**src/rtl/mem_arb_pkg.sv**
```systemverilog
// -----------------------------------------------------------------------------
// mem_arb_pkg
//   Shared definitions for the two-requester memory arbiter:
//   - rw flag encodings carried on the icache, dcache and memory ports
//   - FSM state encoding and the requester identifier
//   - latched memory request record
//   - norm_rw(): folds the 2'b11 request flag onto a plain write
// -----------------------------------------------------------------------------
package mem_arb_pkg;

  localparam logic [1:0] RW_NONE  = 2'b00;
  localparam logic [1:0] RW_READ  = 2'b01;
  localparam logic [1:0] RW_WRITE = 2'b10;

  typedef enum logic [1:0] {
    IDLE   = 2'b00,
    SERV_I = 2'b01,
    SERV_D = 2'b10,
    RESP   = 2'b11
  } arb_state_e;

  typedef enum logic {
    REQ_I = 1'b0,
    REQ_D = 1'b1
  } requester_e;

  typedef struct packed {
    logic [1:0]  rw_flag;
    logic [31:0] addr;
    logic [31:0] write_data;
    logic [3:0]  write_mask;
  } mem_req_t;

  // A flag with the write bit set is a write, whatever the read bit says.
  function automatic logic [1:0] norm_rw(input logic [1:0] flag);
    return flag[1] ? RW_WRITE : flag;
  endfunction

endpackage

```
**src/rtl/mem_arb_pick.sv**
```systemverilog
// -----------------------------------------------------------------------------
// mem_arb_pick
//   Combinational two-way round-robin pick.
//   Ports:
//     req_i, req_d  - icache / dcache currently requesting
//     last_grant    - requester granted most recently
//     grant         - one-hot result: [0] icache, [1] dcache, 2'b00 = none
//   A sole requester always wins; on a tie the one not granted last wins.
// -----------------------------------------------------------------------------
module mem_arb_pick
  import mem_arb_pkg::*;
(
  input  logic       req_i,
  input  logic       req_d,
  input  requester_e last_grant,
  output logic [1:0] grant
);

  always_comb begin
    // NOTE: every combinational output gets a default first so no path
    // leaves it unassigned, which would otherwise infer a latch.
    grant = 2'b00;
    if (req_i && req_d) begin
      grant = (last_grant == REQ_I) ? 2'b10 : 2'b01;
    end else if (req_i) begin
      grant = 2'b01;
    end else if (req_d) begin
      grant = 2'b10;
    end
  end

endmodule

```
**src/rtl/mem_arbiter.sv**
```systemverilog
// -----------------------------------------------------------------------------
// mem_arbiter
//   Shares one memory port between an icache and a dcache miss interface.
//   Ports:
//     clk, rst                   - clock, asynchronous active-low reset
//     i_rw_flag/i_addr/i_write_data/i_write_mask - icache request
//     i_read_data/i_busy/i_done  - icache response
//     d_*                        - same set for the dcache
//     mem_rw_flag/mem_addr/mem_write_data/mem_write_mask - memory request
//     mem_read_data/mem_busy/mem_done - memory response
//   One transaction at a time: IDLE grants, SERV_x waits for mem_done,
//   RESP pulses x_done for one cycle and always returns to IDLE.
// -----------------------------------------------------------------------------
module mem_arbiter
  import mem_arb_pkg::*;
(
  input  logic        clk,
  input  logic        rst,

  input  logic [1:0]  i_rw_flag,
  input  logic [31:0] i_addr,
  input  logic [31:0] i_write_data,
  input  logic [3:0]  i_write_mask,
  output logic [31:0] i_read_data,
  output logic        i_busy,
  output logic        i_done,

  input  logic [1:0]  d_rw_flag,
  input  logic [31:0] d_addr,
  input  logic [31:0] d_write_data,
  input  logic [3:0]  d_write_mask,
  output logic [31:0] d_read_data,
  output logic        d_busy,
  output logic        d_done,

  output logic [1:0]  mem_rw_flag,
  output logic [31:0] mem_addr,
  output logic [31:0] mem_write_data,
  output logic [3:0]  mem_write_mask,
  input  logic [31:0] mem_read_data,
  input  logic        mem_busy,
  input  logic        mem_done
);

  arb_state_e  state_q, state_d;
  requester_e  last_grant_q;
  mem_req_t    mem_q;
  logic [31:0] i_read_data_q, d_read_data_q;
  logic        i_busy_q, i_busy_d;
  logic        d_busy_q, d_busy_d;

  logic        req_i, req_d;
  logic [1:0]  grant;
  logic        grant_i, grant_d;

  assign req_i = (i_rw_flag != RW_NONE);
  assign req_d = (d_rw_flag != RW_NONE);

  mem_arb_pick u_pick (
    .req_i      (req_i),
    .req_d      (req_d),
    .last_grant (last_grant_q),
    .grant      (grant)
  );

  // Grants only happen from IDLE while memory is free; RESP never grants,
  // so a requester's flag still high in its done cycle is not re-served.
  assign grant_i = (state_q == IDLE) && !mem_busy && grant[0];
  assign grant_d = (state_q == IDLE) && !mem_busy && grant[1];

  // ---------------------------------------------------------------------------
  // FSM next state
  // ---------------------------------------------------------------------------
  always_comb begin
    state_d = state_q;
    unique case (state_q)
      IDLE: begin
        if (grant_i)      state_d = SERV_I;
        else if (grant_d) state_d = SERV_D;
      end
      SERV_I, SERV_D: begin
        if (mem_done) state_d = RESP;
      end
      RESP:    state_d = IDLE;
      default: state_d = IDLE;
    endcase
  end

  // ---------------------------------------------------------------------------
  // Busy tracking: raised from the cycle after a request is seen, held while
  // in service, cleared by the edge that ends that requester's RESP cycle.
  // While waiting on the other requester it simply follows the flag.
  // ---------------------------------------------------------------------------
  always_comb begin
    i_busy_d = req_i;
    d_busy_d = req_d;
    if (state_q == RESP && last_grant_q == REQ_I) i_busy_d = 1'b0;
    else if (state_q == SERV_I)                   i_busy_d = 1'b1;
    if (state_q == RESP && last_grant_q == REQ_D) d_busy_d = 1'b0;
    else if (state_q == SERV_D)                   d_busy_d = 1'b1;
  end

  // ---------------------------------------------------------------------------
  // State and datapath registers
  // ---------------------------------------------------------------------------
  // NOTE: the request and read-data registers are plain flops, not a memory
  // array, so they take the reset too; every output reads 0 while in reset.
  always_ff @(posedge clk or negedge rst) begin
    if (!rst) begin
      // NOTE: sequential state uses non-blocking assignments so every flop
      // samples the pre-edge values regardless of statement order.
      state_q       <= IDLE;
      last_grant_q  <= REQ_I;
      mem_q         <= '0;
      i_read_data_q <= '0;
      d_read_data_q <= '0;
      i_busy_q      <= 1'b0;
      d_busy_q      <= 1'b0;
    end else begin
      state_q  <= state_d;
      i_busy_q <= i_busy_d;
      d_busy_q <= d_busy_d;

      if (grant_i) begin
        mem_q.rw_flag    <= norm_rw(i_rw_flag);
        mem_q.addr       <= i_addr;
        mem_q.write_data <= i_write_data;
        mem_q.write_mask <= i_write_mask;
        last_grant_q     <= REQ_I;
      end else if (grant_d) begin
        mem_q.rw_flag    <= norm_rw(d_rw_flag);
        mem_q.addr       <= d_addr;
        mem_q.write_data <= d_write_data;
        mem_q.write_mask <= d_write_mask;
        last_grant_q     <= REQ_D;
      end

      // Completion: drop the request and, for reads only, keep the data.
      if ((state_q == SERV_I || state_q == SERV_D) && mem_done) begin
        mem_q.rw_flag <= RW_NONE;
        if (mem_q.rw_flag == RW_READ) begin
          if (state_q == SERV_I) i_read_data_q <= mem_read_data;
          else                   d_read_data_q <= mem_read_data;
        end
      end
    end
  end

  // ---------------------------------------------------------------------------
  // Outputs
  // ---------------------------------------------------------------------------
  assign mem_rw_flag    = mem_q.rw_flag;
  assign mem_addr       = mem_q.addr;
  assign mem_write_data = mem_q.write_data;
  assign mem_write_mask = mem_q.write_mask;

  // In RESP, last_grant names the requester whose transaction just finished.
  assign i_done      = (state_q == RESP) && (last_grant_q == REQ_I);
  assign d_done      = (state_q == RESP) && (last_grant_q == REQ_D);
  assign i_busy      = i_busy_q;
  assign d_busy      = d_busy_q;
  assign i_read_data = i_read_data_q;
  assign d_read_data = d_read_data_q;

endmodule

```
**config.mk**
```make
export PLATFORM = asap7
export DESIGN_NAME = mem_arbiter
export DESIGN_NICKNAME = d
export VERILOG_FILES = /design/src/rtl/mem_arb_pkg.sv /design/src/rtl/mem_arb_pick.sv /design/src/rtl/mem_arbiter.sv
export SDC_FILE = /design/constraint.sdc
export NUM_CORES = 1
export LEC_CHECK = 0
export BUFFER_PORTS_ARGS = -buffer_cell BUFx2_ASAP7_75t_R
export CELL_PAD_IN_SITES_DETAIL_PLACEMENT = 0
export CELL_PAD_IN_SITES_GLOBAL_PLACEMENT = 1
export CORE_UTILIZATION = 40
export CORNER = BC
export DETAILED_ROUTE_END_ITERATION = 10
export PLACE_DENSITY_LB_ADDON = 0.3
export SYNTH_ARGS = -nofsm -noshare
export SYNTH_HDL_FRONTEND = slang
export SYNTH_SLANG_ARGS = --single-unit
```
**constraint.sdc**
```tcl
# times in ps, capacitances in fF
create_clock -name clk -period 410 [get_ports clk]
set_input_delay 41 -clock clk [delete_from_list [all_inputs] [get_ports clk]]
set_output_delay 41 -clock clk [all_outputs]
set_load 5 [all_outputs]
```
**asap7_excerpts/config.mk**
```make
# Some lines of asap7/config.mk
# A value set with ?= is a default, which the design's own settings replace.
export DONT_USE_CELLS          = *x1p*_ASAP7* *xp*_ASAP7*
export DONT_USE_CELLS          += SDF* ICG*
export IO_PLACER_H             ?= M4
export IO_PLACER_V             ?= M5
export MIN_ROUTING_LAYER       ?= M2
export MIN_CLK_ROUTING_LAYER   ?= M4
export MAX_ROUTING_LAYER       ?= M7
```
**asap7_excerpts/tech.lef**
```lef
# Some lines of asap7/lef/asap7_tech_1x_201209.lef
LAYER M2
  TYPE ROUTING ;
  DIRECTION HORIZONTAL ;
  WIDTH 0.018 ;
  PITCH 0.045 0.036 ;
END M2
LAYER M3
  TYPE ROUTING ;
  DIRECTION VERTICAL ;
  PITCH 0.036 ;
  WIDTH 0.018 ;
END M3
LAYER M4
  TYPE ROUTING ;
  DIRECTION HORIZONTAL ;
  PITCH 0.048 ;
  WIDTH 0.024 ;
END M4
LAYER M5
  TYPE ROUTING ;
  DIRECTION VERTICAL ;
  PITCH 0.048 ;
  WIDTH 0.024 ;
END M5
LAYER M6
  TYPE ROUTING ;
  DIRECTION HORIZONTAL ;
  PITCH 0.064 ;
  WIDTH 0.032 ;
END M6
LAYER M7
  TYPE ROUTING ;
  DIRECTION VERTICAL ;
  PITCH 0.064 ;
  WIDTH 0.032 ;
  TYPE ROUTING ;
  DIRECTION VERTICAL ;
END M7
# Some lines of asap7/lef/asap7sc7p5t_28_R_1x_220121a.lef
SITE asap7sc7p5t
  CLASS CORE ;
  SIZE 0.054 BY 0.270 ;
END asap7sc7p5t
```
**asap7_excerpts/setRC.tcl**
```tcl
# Some lines of asap7/setRC.tcl
# Resistance in kohm and capacitance in fF, per um of wire. Final timing uses extracted values instead.
set_layer_rc -layer M2 -resistance 4.62311E-02 -capacitance 1.84542E-01
set_layer_rc -layer M3 -resistance 3.63251E-02 -capacitance 1.53955E-01
set_layer_rc -layer M4 -resistance 2.03083E-02 -capacitance 1.89434E-01
set_layer_rc -layer M5 -resistance 1.93005E-02 -capacitance 1.71593E-01
set_layer_rc -layer M6 -resistance 1.18619E-02 -capacitance 1.76146E-01
set_layer_rc -layer M7 -resistance 1.25311E-02 -capacitance 1.47030E-01
set_wire_rc -signal -resistance 3.23151E-02 -capacitance 1.73323E-01
set_wire_rc -clock -resistance 5.13971E-02 -capacitance 1.44549E-01
```
**asap7_excerpts/cells.lib**
```liberty
/* An excerpt, not the whole library; the values are those that the flow read. Cells: for some kinds
   of gate, the type with the most total area after synthesis (run 1). It also covers part of the
   worst setup path after layout (run 1). Some of that path's arcs have their delay table, with only
   the index points near the path's slews and loads. Of an arc's conditions, only those that set its
   delay on the path are kept. Units and nominal conditions, the same in each file, are given once.
   Other cells, attributes and tables are omitted. */
/* asap7/lib/NLDM/asap7sc7p5t_INVBUF_RVT_FF_nldm_220122.lib.gz */
library (asap7sc7p5t_INVBUF_RVT_FF_nldm_211120) {
  delay_model : table_lookup;
  capacitive_load_unit (1,ff);
  leakage_power_unit : "1pW";
  time_unit : "1ps";
  voltage_unit : "1V";
  nom_temperature : 0;
  nom_voltage : 0.77;
  operating_conditions (PVT_0P77V_0C) {
    process : 1;
    temperature : 0;
    voltage : 0.77;
  }
  cell (INVx1_ASAP7_75t_R) {
    area : 0.04374;
    leakage_power () {
      value : 32.6162;
    }
    pin (Y) {
      direction : output;
      function : "!A";
      max_capacitance : 46.08;
    }
    pin (A) {
      direction : input;
      capacitance : 0.683716;
    }
  }
}
/* asap7/lib/NLDM/asap7sc7p5t_OA_RVT_FF_nldm_211120.lib.gz */
library (asap7sc7p5t_OA_RVT_FF_nldm_211120) {
  lu_table_template (delay_template_7x7_x1) {
    variable_1 : input_net_transition;
    variable_2 : total_output_net_capacitance;
  }
  cell (OA211x2_ASAP7_75t_R) {
    area : 0.11664;
    leakage_power () {
      value : 109.87;
    }
    pin (Y) {
      direction : output;
      function : "(A1 * B * C) + (A2 * B * C)";
      max_capacitance : 92.16;
      timing () {
        related_pin : "C";
        timing_sense : positive_unate;
        timing_type : combinational;
        when : "(A1 * A2 * B)";
        cell_fall (delay_template_7x7_x1) {
          index_1 ("10, 20");
          index_2 ("1.44, 2.88, 5.76");
          values ( \
            "28.6706, 31.5883, 36.2155", \
            "31.9513, 34.8739, 39.486" \
          );
        }
      }
    }
    pin (A1) {
      direction : input;
      capacitance : 0.541166;
    }
    pin (A2) {
      direction : input;
      capacitance : 0.570419;
    }
    pin (B) {
      direction : input;
      capacitance : 0.437017;
    }
    pin (C) {
      direction : input;
      capacitance : 0.447261;
    }
  }
  cell (OA21x2_ASAP7_75t_R) {
    area : 0.10206;
    pin (Y) {
      direction : output;
      function : "(A1 * B) + (A2 * B)";
      max_capacitance : 92.16;
      timing () {
        related_pin : "B";
        timing_sense : positive_unate;
        timing_type : combinational;
        when : "(A1 * A2)";
        cell_fall (delay_template_7x7_x1) {
          index_1 ("40, 80");
          index_2 ("1.44, 2.88");
          values ( \
            "21.7549, 23.9414", \
            "28.1035, 30.4625" \
          );
        }
      }
    }
    pin (A1) {
      direction : input;
      capacitance : 0.618357;
    }
    pin (A2) {
      direction : input;
      capacitance : 0.64849;
    }
    pin (B) {
      direction : input;
      capacitance : 0.636321;
    }
  }
}
/* asap7/lib/NLDM/asap7sc7p5t_SIMPLE_RVT_FF_nldm_211120.lib.gz */
library (asap7sc7p5t_SIMPLE_RVT_FF_nldm_250407) {
  lu_table_template (delay_template_7x7) {
    variable_1 : input_net_transition;
    variable_2 : total_output_net_capacitance;
  }
  cell (OR3x1_ASAP7_75t_R) {
    area : 0.08748;
    cell_leakage_power : 72.8067;
    leakage_power () {
      value : 72.8067;
    }
    pin (Y) {
      direction : output;
      function : "(A) + (B) + (C)";
      max_capacitance : 46.08;
    }
    pin (A) {
      direction : input;
      capacitance : 0.653695;
    }
    pin (B) {
      direction : input;
      capacitance : 0.613187;
    }
    pin (C) {
      direction : input;
      capacitance : 0.646268;
    }
  }
  cell (OR4x2_ASAP7_75t_R) {
    area : 0.11664;
    pin (Y) {
      direction : output;
      function : "(A) + (B) + (C) + (D)";
      max_capacitance : 92.16;
      timing () {
        related_pin : "D";
        timing_sense : positive_unate;
        timing_type : combinational;
        cell_fall (delay_template_7x7) {
          index_1 ("5, 10");
          index_2 ("23.04, 46.08, 92.16");
          values ( \
            "63.5289, 91.0191, 144.699", \
            "64.3388, 91.8198, 145.517" \
          );
        }
      }
    }
    pin (A) {
      direction : input;
      capacitance : 0.656953;
    }
    pin (B) {
      direction : input;
      capacitance : 0.61397;
    }
    pin (C) {
      direction : input;
      capacitance : 0.611683;
    }
    pin (D) {
      direction : input;
      capacitance : 0.629715;
    }
  }
}
/* asap7/lib/NLDM/asap7sc7p5t_SEQ_RVT_FF_nldm_220123.lib */
library (asap7sc7p5t_SEQ_RVT_FF_nldm_220123) {
  lu_table_template (delay_template_7x7) {
    variable_1 : input_net_transition;
    variable_2 : total_output_net_capacitance;
  }
  cell (DFFASRHQNx1_ASAP7_75t_R) {
    area : 0.37908;
    leakage_power () {
      value : 190.671;
    }
    pin (QN) {
      direction : output;
      function : "IQN";
      max_capacitance : 46.08;
      timing () {
        related_pin : "CLK";
        timing_sense : non_unate;
        timing_type : rising_edge;
        cell_fall (delay_template_7x7) {
          index_1 ("5, 10, 20, 40");
          index_2 ("5.76, 11.52");
          values ( \
            "56.3899, 71.9257", \
            "57.9249, 73.4601", \
            "60.73, 76.2625", \
            "64.8754, 80.4174" \
          );
        }
      }
    }
    pin (CLK) {
      direction : input;
      capacitance : 0.503152;
    }
    pin (D) {
      direction : input;
      capacitance : 0.623429;
    }
    pin (RESETN) {
      direction : input;
      capacitance : 0.802909;
    }
    pin (SETN) {
      direction : input;
      capacitance : 1.16446;
    }
    ff (IQN,IQNN) {
      clear : "!SETN";
      clocked_on : "CLK";
      next_state : "!D";
      preset : "!RESETN";
    }
  }
}
```
# == Yosys cells after proc, flatten, opt, wreduce, memory -nomap -nowiden ==
# Cells that the tools add are included.
# word_totals
ff_bits,139
inputBits,176
elab_cells,55
# classes
n_eq_ne,6
mux,19
n_bitwise,2
reduce_logical,18
# ops
cell,count
$mux 70,2
$mux 2,10
$logic_and 1x1->1,7
$mux 1,6
$pmux 2 s3,1
$reduce_and 3->1,2
$reduce_bool 2->1,3
$eq 2x1->1 const B,2
$eq 2x2->1 const B,2
$ne 3x3->1 const B,1
$reduce_bool 3->1,1
$logic_not 2->1,1
$ne 2x2->1 const B,1
$not 1->1,2
$reduce_and 2->1,1
$reduce_or 2->1,1
$logic_not 1->1,1
$logic_or 1x1->1,1

# == Longest topological paths before layout ==
# Gate-level depths: netlist (run 1).
# depth
ltp_word,8
ltp_mapped,7
mapped_depth_nobuf,4

# == By module ==
# A second synthesis (run 1) with hierarchy kept.
# hier_totals
hier_cells,697
hier_area_um2,101.696
# by_module_without_submodules
module,instances,cells_each,area_per_inst_um2
mem_arbiter,1,694,101.418
mem_arb_pick,1,3,0.277

# == Worst setup path after synthesis (run 1) ==
# OpenSTA, ideal clock, no wires.
# synth_timing
path_type,register to register
from,register last_grant_q
to,"register mem_q, in the netlist mem_write_data[13]"
t_arrival_ps,186.0
t_required_ps,404.1
path_slack_ps,218.0
stages_incl_launch_ff,8
n_path_buf,3
synth_period_minus_slack_ps,192.0
cell_sequence,DFFASRHQNx1 > BUFx4f > OA21x2 > OR4x2 > BUFx6f > BUFx6f > OR3x1 > OA211x2
# synth_between
elab_chain_cells,4
# synth_rtl
element,line,text
start: declaration,mem_arbiter.sv:46,requester_e last_grant_q;
start signal: assignment,mem_arbiter.sv:113,last_grant_q <= REQ_I;
start signal: assignment,mem_arbiter.sv:129,last_grant_q <= REQ_I;
start signal: assignment,mem_arbiter.sv:135,last_grant_q <= REQ_D;
$mux 2 (*),mem_arb_pick.sv:24,grant = (last_grant == REQ_I) ? 2'b10 : 2'b01;
$mux 2 (*),mem_arb_pick.sv:23,if (req_i && req_d) begin
"$logic_and 1x1->1, on equally long branches","mem_arbiter.sv:68, mem_arbiter.sv:69",
$mux 70 / $reduce_bool 2->1 (equally long branches),n/a,
end: declaration,mem_arbiter.sv:47,mem_req_t mem_q;
# Mark *: on every way between the ends. The rest lies on a longest branch, timed or not.
# A chain may end at the register's enable or synchronous reset.

# == Final worst setup path (run 1) ==
# layout_timing
from,register last_grant_q
to,"register mem_q, in the netlist mem_write_data[0]"
# The elaborated chain is that of the path after synthesis.

# == The excerpt's cells in the synthesized netlist (run 1) ==
# synth_cells_by_type
lib_cell,count,area_um2
DFFASRHQNx1,139,52.692
OR3x1,138,12.072
OA211x2,69,8.048
OA21x2,69,7.042
INVx1,143,6.255
OR4x2,1,0.117
other types (20),144,12.597
all cells,703,98.823

# == Cell delays on the worst setup path of the routed design (run 1) ==
# With extracted wires. A load is pins plus wire; the timer also models wire resistance, so a delay can differ from the table's value at that load.
# layout_launch
path_type,register to register
launch_clock_arrival_ps,62.3
# layout_path_arcs
lib_cell,arc,edge_in_out,wire_delay_in_ps,in_slew_ps,load_cap_fF,arc_delay_ps,out_arrival_ps
DFFASRHQNx1,CLK -> QN,rise -> fall,0.0,12.9,7.88,64.1,126.4
OA21x2,B -> Y,fall -> fall,0.7,52.8,0.74,22.7,149.7
OR4x2,D -> Y,fall -> fall,0.1,6.6,55.66,85.3,235.1
OR3x1,B -> Y,fall -> fall,36.2,195.2,0.49,42.6,313.9
OA211x2,C -> Y,fall -> fall,0.0,10.6,0.65,27.3,341.2
# layout_capture
t_arrival_ps,341.3
t_required_ps,463.8
path_slack_ps,122.5

==> flow_summary.ini, run 1 <==
[status]
status = finished, violations left
violations = negative hold slack

[worst_setup_path]
path_buf_inv = 0
cp_max_fo = 69
crit_path_cell_trace = OA21x2 > OR4x2 > OR3x1 > OA211x2
crit_required_ps = 464
worstPathArrival_ps = 341
max_stage_delay_ps = 85
crit_path_start_kind = register
criticalPathCategory = register to register
critPathCaptureType = register
cp_slowest_cell = OR4x2
crit_family = simple AND/OR/NAND/NOR gates

[timing]
holdWs_ps = -5.17
worst_pin_slew_ps = 219
setup_slack_ps = 122
slew-limit-headroom = 0.317
finalSetupViolCount = 0
rsz0062_at_grt = no
finalSetupTns_ps = 0
finalCritPeriodShare = 0.701
slew_violations = 0
max_clock_freq_mhz = 3480
hold_viol = 10
finClkSkew_ps = 4.33
period_needed_ps = 288

[clock_tree]
postCtsSetupRepairBufs = 0
cts_tree = built
clock_latency_ps = 62
numCtsBuffers = 17
cts_root_buf = BUFx4
clk_pin_slew_ps = 15
htreeDepth = 4
cts.path.max_buffers = 2
clock-sinks = 139

[synthesis]
netlist_area_sq_um = 98.8
ys_ff_latch = 139
synthAdderAreaFrac = 0
yosys_warnings = 1
ys_seq_area_frac = 0.533
synth_comb_area_leader = simple AND/OR/NAND/NOR gates
synth-simple-area-share = 0.194
avgSynthCellArea_sq_um = 0.141
ys_types = 26
synth_xor_area_frac = 0.00162
syn_inst = 703
synth-compound-area-share = 0.166

[power_and_ir_drop]
p_sw_frac = 0.397
leakagePower_nw = 70.2
combPwrFrac = 0.489
pwr-share-seq = 0.340
ir_worst_vdd_mv = 6.38
clockPowerShare = 0.170
switching_power_w = 0.00119
power_density_mw_per_mm2 = 22100
p_int_w = 0.00181

[routing]
dr_total_vias = 8118
drc = 0
dr_wl_m3_um = 1040
viasPerCell = 6.30
ant_nets = 0
drt-initial-drc-count = 156
wl_per_cell_um = 1.96
first_pass_iters = 4
wl_m2_um = 912
wirelength_um = 2520
dr_wl_m4_um = 339

[die]
die-width_um = 17.7
initial_core_util = 0.410
die_area_sq_um = 314
io_pins = 314
rows = 57
coreArea_sq_um = 241
die_h_um = 17.7

[global_routing]
grt_max_degree = 74
grt_pass1_wl_um = 3920
grt_pass1_vias = 7628
grt_overflow = 0
grt_usage = 0.0962

[cells_and_area]
nets = 1337
drive_gt1_frac = 0.452
diodes = 0
syn_to_final_growth_pct = 37.4
most-common-layout-cells = 346 x BUFx2, 143 x INVx1, 139 x DFFASRHQNx1, 139 x TIEHIx1, 138 x OR3x1
mostFrequentLayoutCell = BUFx2

[run]
maxCapViolCount = 0

[place]
place_ws_ps = 142
place_hpwl_um = 1850
numPortBuffers = 313
gp_congestion = 0.555

[min_path]
hold_class = primary input to asynchronous set/reset pin
==> registers in the layout, summed over array words and instances, names as in the netlist <==
| signal | flops |
|---|---|
| d_busy | 1 |
| d_read_data | 32 |
| i_busy | 1 |
| i_read_data | 32 |
| last_grant_q | 1 |
| mem_addr | 32 |
| mem_rw_flag | 2 |
| mem_write_data | 32 |
| mem_write_mask | 4 |
| state_q | 2 |
==> synthesized netlist by cell type <==
library cell / n / area [sq um]
INVx1: 143 / 6.25
DFFASRHQNx1: 139 / 52.7
OR3x1: 138 / 12.1
OA211x2: 69 / 8.05
OA21x2: 69 / 7.04
NAND2x1: 66 / 5.77
BUFx2: 48 / 3.50
NOR2x1: 5 / 0.437
AND3x1: 3 / 0.262
AO21x1: 3 / 0.262
AOI21x1: 2 / 0.233
BUFx3: 2 / 0.175
BUFx6f: 2 / 0.292
OR4x1: 2 / 0.204
AND5x1: 1 / 0.117
AO211x2: 1 / 0.233
AO221x1: 1 / 0.146
AO32x1: 1 / 0.117
AOI211x1: 1 / 0.175
BUFx4f: 1 / 0.117
NAND2x2: 1 / 0.146
OAI21x1: 1 / 0.117
OR2x2: 1 / 0.0875
OR4x2: 1 / 0.117
TIEHIx1: 1 / 0.0437
XOR2x2: 1 / 0.160
==> through the flow <==
step,instance area (sq um),instances,utilization,total power [W]
3_3_place_gp,128,1224,0.531,0.00249
3_5_place_dp,128,1224,0.531,0.00250
2_1_floorplan,105,841,-,0.00212
4_1_cts,136,1288,0.563,0.00302
6_report,136,1288,0.563,0.00300
5_1_grt,136,1288,0.563,0.00309
==> routing by layer <==
layer,vias up,GRT usage
M7,-,0
M6,0,0
M5,2,0.0579
M4,213,0.0554
M3,621,0.159
M2,4209,0.212
M1,3073,-
==> power groups by stage <==
stage / combinational, W / clock (W) / sequential (W)
floorplan: 0.00112 / 0 / 0.00101
global placement: 0.00146 / 0 / 0.00103
detailed placement: 0.00147 / 0 / 0.00103
CTS: 0.00148 / 0.000517 / 0.00102
global route: 0.00153 / 0.000534 / 0.00103
finish: 0.00147 / 0.000511 / 0.00102
==> path summary, 6_finish.rpt <==
kind / start / endpoint / slack (ps) / cells past startpoint
min in group clk: mem_read_data[3] / i_read_data[3]$_DFFE_PN0P_ / 4 / 3
worst min-delay path: rst / mem_write_data[16]$_DFFE_PN0P_ / -5 / 1
worst max-delay path: last_grant_q$_DFFE_PN0P_ / mem_write_data[0]$_DFFE_PN0P_ / 122 / 4
worst max register to register: last_grant_q$_DFFE_PN0P_ / mem_write_data[0]$_DFFE_PN0P_ / 122 / 4
worst min register to register: i_read_data[18]$_DFFE_PN0P_ / i_read_data[18]$_DFFE_PN0P_ / 48 / 2
max in group asynchronous: rst / i_read_data[10]$_DFFE_PN0P_ / 306 / 2
==> cell type report <==
class / count / area (sq um)
Inverter: 143 / 6.25
Clock inverter: 11 / 1.41
Tie cell: 139 / 6.08
Sequential cell: 139 / 52.7
Fill cell: 1393 / 105
Clock buffer: 21 / 3.98
Tap cell: 114 / 3.32
Multi-Input combinational cell: 367 / 35.8
Timing Repair Buffer: 354 / 26.2
==> timing repair <==
| action | in CTS | in global routing |
|---|---|---|
| gates resized for setup | 0 | 0 |
| hold buffers | 32 | 0 |
| hold endpoints to repair | 64 | 0 |
==> kinds of logic after synthesis <==
| logic type | after synthesis |
|---|---|
| compound gates | 148 |
| flops | 139 |
| other cells | 1 |
| xor+xnor | 1 |
| buf+inv | 196 |
| simple gates | 218 |
No activity file was read; power rests on OpenSTA's default activity.
==> inputs of run 2 (changes only) <==
--- a/config.mk
+++ b/config.mk
@@ -8,7 +8,7 @@
 export BUFFER_PORTS_ARGS = -buffer_cell BUFx2_ASAP7_75t_R
 export CELL_PAD_IN_SITES_DETAIL_PLACEMENT = 0
 export CELL_PAD_IN_SITES_GLOBAL_PLACEMENT = 1
-export CORE_UTILIZATION = 40
+export CORE_UTILIZATION = 35
 export CORNER = BC
 export DETAILED_ROUTE_END_ITERATION = 10
 export PLACE_DENSITY_LB_ADDON = 0.3
==> constraint.sdc (replaced) <==
# times in ps, capacitances in fF
create_clock -name clk -period 250 [get_ports clk]
set_input_delay 25 -clock clk [delete_from_list [all_inputs] [get_ports clk]]
set_output_delay 25 -clock clk [all_outputs]
set_load 5 [all_outputs]
==> run 2 against run 1 <==
Net effect:
- the flow now finishes without violations
- combinational power grew 92%
- first-iteration DRC count rose by 44%
- die area rose by 13%
- worst hold slack better by 8.6 ps
- critical path depth grew 2
- clock skew shrank 1.1 ps
- largest cell class unchanged
- largest power group unchanged
==> flow_summary.ini, run 2 (same netlist as run 1, synthesis figures left out) <==
[worst_setup_path]
worstPathArrival_ps = 289
startpoint = state_q[1]$_DFFE_PN0P_
critPathCapture = mem_addr[4]$_DFFE_PN0P_
max_stage_delay_ps = 64
reg2regPathDepth = 6
crit_required_ps = 298
cp_slowest_cell = DFFASRHQNx1
criticalPathCategory = register to register
timing.rr.start = state_q[1]$_DFFE_PN0P_
critPathCaptureType = register
crit_path_cell_trace = NAND2x2 > AO211x2 > BUFx3 > OR3x1 > OA211x2 > BUFx2
cp_max_fo = 24
crit_path_start_kind = register
reg2reg_slack_ps = 9
rr_endpoint = mem_addr[4]$_DFFE_PN0P_

[cells_and_area]
seqCellArea_sq_um = 52.7
nFillCells = 1598
syn_to_final_growth_pct = 55.1
nets = 1572
mostFrequentLayoutCell = BUFx2
most-common-layout-cells = 569 x BUFx2, 143 x INVx1, 139 x DFFASRHQNx1, 139 x TIEHIx1, 138 x OR3x1
diodes = 0
multi_input_area_sq_um = 35.8
drive_gt1_frac = 0.543

[global_routing]
grt_pass1_wl_um = 4360
grt_pass1_vias = 9102
grt_usage = 0.0978
grt_overflow = 0
grt_max_degree = 71

[die]
die-width_um = 18.8
initial_core_util = 0.358
rows = 61
coreArea_sq_um = 276
io_pins = 314
die_h_um = 18.8
die_area_sq_um = 354

[timing]
finalSetupTns_ps = 0
setup_slack_ps = 8.64
hold_viol = 0
rsz0062_at_grt = no
slew-limit-headroom = 0.472
period_needed_ps = 241
finalSetupViolCount = 0
max_clock_freq_mhz = 4140
slew_violations = 0
finClkSkew_ps = 3.26
worst_pin_slew_ps = 169
finalCritPeriodShare = 0.965
holdWs_ps = 3.42

[clock_tree]
postCtsSetupRepairBufs = 0
numCtsBuffers = 17
cts.path.max_buffers = 2
clock_latency_ps = 62
clk_pin_slew_ps = 11
cts_root_buf = BUFx4
cts_resized = 0
clock-sinks = 139
cts_tree = built
htreeDepth = 4

[routing]
drt-initial-drc-count = 224
dr_total_vias = 9201
viasPerCell = 6.02
first_pass_iters = 4
wirelength_um = 2830
ant_nets = 0
wl_per_cell_um = 1.85
drc = 0

[status]
status = finished, final reports clean

[place]
place_ws_ps = 27.0
place_hpwl_um = 1960
gp_congestion = 0.553
numPortBuffers = 313

[power_and_ir_drop]
p_int_w = 0.00329
switching_power_w = 0.00204
combPwrFrac = 0.528
clockPowerShare = 0.159
pwr-share-seq = 0.313
power_density_mw_per_mm2 = 34800
leakagePower_nw = 83.0
p_sw_frac = 0.383
ir_worst_vdd_mv = 8.71

[run]
maxCapViolCount = 0

[min_path]
hold_class = primary input to register
hp-start = mem_done
## run 2: cell types whose count changed in the layout (fill, tap and decap cells not counted), moves of 2 or more
cell | before | now
INVx3 | 4 | 2
BUFx3 | 5 | 10
CKINVDCx5p33 | 2 | 0
BUFx6f | 5 | 11
BUFx2 | 346 | 569
## run 2: worst min path at each step
stage / endpoint / slack [ps] / depth (start not counted)
floorplan: d_busy$_DFF_PN0_ / 8 / 0
global placement: d_read_data[7]$_DFFE_PN0P_ / 43 / 2
finish: state_q[0]$_DFFE_PN0P_ / 3 / 4
global route: state_q[0]$_DFFE_PN0P_ / 0.6 / 4
detailed placement: i_read_data[11]$_DFFE_PN0P_ / 43 / 2
CTS: i_read_data[4]$_DFFE_PN0P_ / 0.04 / 4
## run 2: final cells by class
cell class                      instances  share of cell area
Sequential cell                       139               0.344
Timing Repair Buffer                  589               0.286
Multi-Input combinational cell        367               0.233
Inverter                              143              0.0408
Tie cell                              139              0.0397
Clock buffer                           22              0.0282
Tap cell                              122              0.0232
Clock inverter                          8             0.00466
## run 2: metrics by stage
stage	instances	utilization	cell area, sq um	total power (W)
2_1_floorplan	841	-	105	0.00348
3_3_place_gp	1243	0.470	130	0.00412
3_5_place_dp	1243	0.470	130	0.00412
4_1_cts	1509	0.551	152	0.00534
5_1_grt	1529	0.556	153	0.00551
6_report	1529	0.556	153	0.00534
## run 2: worst max-delay path: cells and delay by family, from the launching register on
kind | cells | cell delay, ps
flip-flops | 1 | 64
AND/OR/NAND/NOR | 2 | 44
buffers and inverters | 2 | 48
AO/OA/AOI/OAI | 2 | 62
## run 2: power groups by stage
| stage | Combinational [W] | Sequential (W) | Clock, W |
|---|---|---|---|
| 5_1_grt | 0.00293 | 0.00169 | 0.000888 |
| 4_1_cts | 0.00281 | 0.00167 | 0.000864 |
| 6_report | 0.00282 | 0.00167 | 0.000850 |
| 3_5_place_dp | 0.00244 | 0.00169 | 0 |
| 2_1_floorplan | 0.00183 | 0.00165 | 0 |
| 3_3_place_gp | 0.00243 | 0.00168 | 0 |
## run 2: repair_timing
action	4_1_cts	5_1_grt
hold buffers	236	20
setup endpoints to repair	0	0
endpoints found under the hold margin	182	30
## run 2: routing by layer
metal  part of all wire  wire length (um)  global-route usage
M2                 0.34               954               0.200
M3                 0.46              1290               0.189
M4                 0.13               375              0.0526
M5                0.072               202              0.0430
M6                    0                 0                   0
M7                    0                 0                   0
==> inputs of run 3 (changes only) <==
--- a/config.mk
+++ b/config.mk
@@ -5,10 +5,11 @@
 export SDC_FILE = /design/constraint.sdc
 export NUM_CORES = 1
 export LEC_CHECK = 0
+export ABC_AREA = 1
 export BUFFER_PORTS_ARGS = -buffer_cell BUFx2_ASAP7_75t_R
 export CELL_PAD_IN_SITES_DETAIL_PLACEMENT = 0
 export CELL_PAD_IN_SITES_GLOBAL_PLACEMENT = 1
-export CORE_UTILIZATION = 35
+export CORE_UTILIZATION = 36
 export CORNER = BC
 export DETAILED_ROUTE_END_ITERATION = 10
 export PLACE_DENSITY_LB_ADDON = 0.3
==> run 3 against run 2 <==
Net effect:
- the flow now finishes with violations (negative setup slack)
- worst hold slack got worse by 1.3 ps
- sequential cell count did not move
- area after synthesis rose by 16%
- combinational power rose by 22%
- critical endpoint is now mem_addr[13]$_DFFE_PN0P_
- largest cell class is now buffers
==> flow_summary.ini, run 3 <==
[status]
status = finished, violations left
violations = negative setup slack

[routing]
drc = 0
wl_per_cell_um = 1.67
wl_m2_um = 1070
dr_total_vias = 10722
drt-initial-drc-count = 142
dr_wl_m3_um = 1560
first_pass_iters = 3
wirelength_um = 3200
viasPerCell = 5.61
dr_wl_m4_um = 375
ant_nets = 0

[place]
place_hpwl_um = 2120
dp_cells = 1365
numPortBuffers = 313
place_ws_ps = 48.4
place_area_sq_um = 145
gp_congestion = 0.559

[power_and_ir_drop]
leakagePower_nw = 100
power_density_mw_per_mm2 = 31500
ir_worst_vdd_mv = 7.58

[synthesis]
ys_top_cells_by_count = 177 x INVx1, 139 x AOI21x1, 139 x DFFASRHQNx1
yosys_warnings = 1
netlist_area_sq_um = 114
ys_top_cells_by_area = DFFASRHQNx1 46%, AOI21x1 14%, NAND2x2 9.1%
synthArstFlopShare = 1.00
synth_top_flop_cell = DFFASRHQNx1
syn_inst = 802
synth_top_cell_by_area = DFFASRHQNx1
avgSynthCellArea_sq_um = 0.143
ys_types = 17
synth_most_common_cell = INVx1
ys_ff_latch = 139
ys_seq_area_frac = 0.461
synth_top_area_frac = 0.461

[cells_and_area]
design_area_sq_um = 188
final_cells = 1911
seqCellArea_sq_um = 52.7
most-common-layout-cells = 828 x BUFx2, 177 x INVx1, 139 x AOI21x1, 139 x DFFASRHQNx1, 139 x TIEHIx1
syn_to_final_growth_pct = 64.1
mostFrequentLayoutCell = BUFx2
diodes = 0
multi_input_area_sq_um = 49.4
nets = 1944
nFillCells = 1613
drive_gt1_frac = 0.578

[die]
io_pins = 314
coreArea_sq_um = 312
die_h_um = 19.8
rows = 65
initial_core_util = 0.367
die_area_sq_um = 393
die-width_um = 19.8

[clock_tree]
postCtsSetupRepairBufs = 0
cts.path.max_buffers = 2
cts_root_buf = BUFx4
cts_tree = built
clock_latency_ps = 63
numCtsBuffers = 17
hold_buffers = 282
cts_resized = 0
htreeDepth = 4
clock-sinks = 139
clk_pin_slew_ps = 13

[timing]
setup_slack_ps = -12.3
slew_violations = 0
slew-limit-headroom = 0.269
finalSetupViolCount = 25
finalSetupTns_ps = -158
worst_pin_slew_ps = 234
max_clock_freq_mhz = 3810
hold_viol = 0
finClkSkew_ps = 3.93
period_needed_ps = 262
finalCritPeriodShare = 1.05

[worst_setup_path]
crit_required_ps = 297
criticalPathCategory = register to register
crit_path_cell_trace = OAI21x1 > NAND2x2 > BUFx6f > AOI21x1 > BUFx2 > AOI21x1 > BUFx2
worstPathArrival_ps = 310
cp_slowest_cell = DFFASRHQNx1
max_stage_delay_ps = 55
critPathCaptureType = register
cp_max_fo = 72
crit_path_start_kind = register

[run]
maxCapViolCount = 0

[global_routing]
grt_usage = 0.0925
grt_overflow = 0
grt_pass1_vias = 9440
grt_max_degree = 73
grt_pass1_wl_um = 4610

[min_path]
hold_class = primary input to register
## run 3: cell types whose count changed after synthesis, moves of 7 or more
cell     previous run  this run
AOI21x1             2       139
OA21x2             69         0
NAND2x2             1        71
BUFx12f             0         7
OA211x2            69         0
OAI21x1             1        74
OR3x1             138         0
AND2x2              0        69
NAND2x1            66        73
INVx1             143       177
BUFx2              48        32
## run 3: path summary, 6_finish.rpt
kind	to	slack [ps]	startpoint	cells past startpoint
max	mem_addr[13]$_DFFE_PN0P_	-12	last_grant_q$_DFFE_PN0P_	7
min	mem_rw_flag[0]$_DFFE_PN0P_	2	d_rw_flag[1]	5
max reg2reg	mem_addr[13]$_DFFE_PN0P_	-12	last_grant_q$_DFFE_PN0P_	7
min reg2reg	last_grant_q$_DFFE_PN0P_	49	last_grant_q$_DFFE_PN0P_	1
max in group asynchronous	mem_write_data[0]$_DFFE_PN0P_	177	rst	4
min in group asynchronous	mem_write_data[31]$_DFFE_PN0P_	5	rst	4
## run 3: logic make-up after synthesis
group | Yosys count | synth area share
other | 1 | 0.000383
buffers and inverters | 221 | 0.107
and+or+nand+nor | 228 | 0.214
AOI/OAI and AO/OA | 213 | 0.217
DFF | 139 | 0.461
## run 3: stage by stage
step / utilization / hold WS (ps) / power (W)
after floorplan: - / 8.10 / 0.00384
after global placement: 0.466 / 41.4 / 0.00454
after detailed placement: 0.466 / 41.7 / 0.00455
after CTS: 0.547 / -25.5 / 0.00576
after global routing: 0.602 / -0.0106 / 0.00611
final: 0.602 / 2.09 / 0.00590
## run 3: area by class of cell
cell class,count,share of cell area
clock buffer,21,0.0209
clock inverter,11,0.00544
inverter,180,0.0422
multi-input combinational,441,0.263
sequential,139,0.281
tap,130,0.0202
tie,139,0.0324
timing repair buffer,850,0.335
## run 3: routing by layer
metal  share of wire  vias to the layer above  GRT usage
M7                 0                        -          0
M5             0.061                        2     0.0354
M3              0.49                      672      0.182
M4              0.12                      205     0.0481
M2              0.33                     5637      0.190
M6                 0                        0          0
M1                 -                     4206          -
## run 3: where the power goes
part / total (W) / internal [W] / leakage (nW) / switching (W)
Clock: 0.000839 / 0.000461 / 4.46 / 0.000377
Sequential: 0.00163 / 0.00143 / 15.9 / 0.000196
Combinational: 0.00344 / 0.00144 / 79.7 / 0.00200
## run 3: worst max-delay path: cells and delay by family (launching register included)
kind	cells	cell delay [ps]
AO/OA/AOI/OAI	3	43
buffers and inverters	3	63
AND/OR/NAND/NOR	1	15
flip-flops	1	55
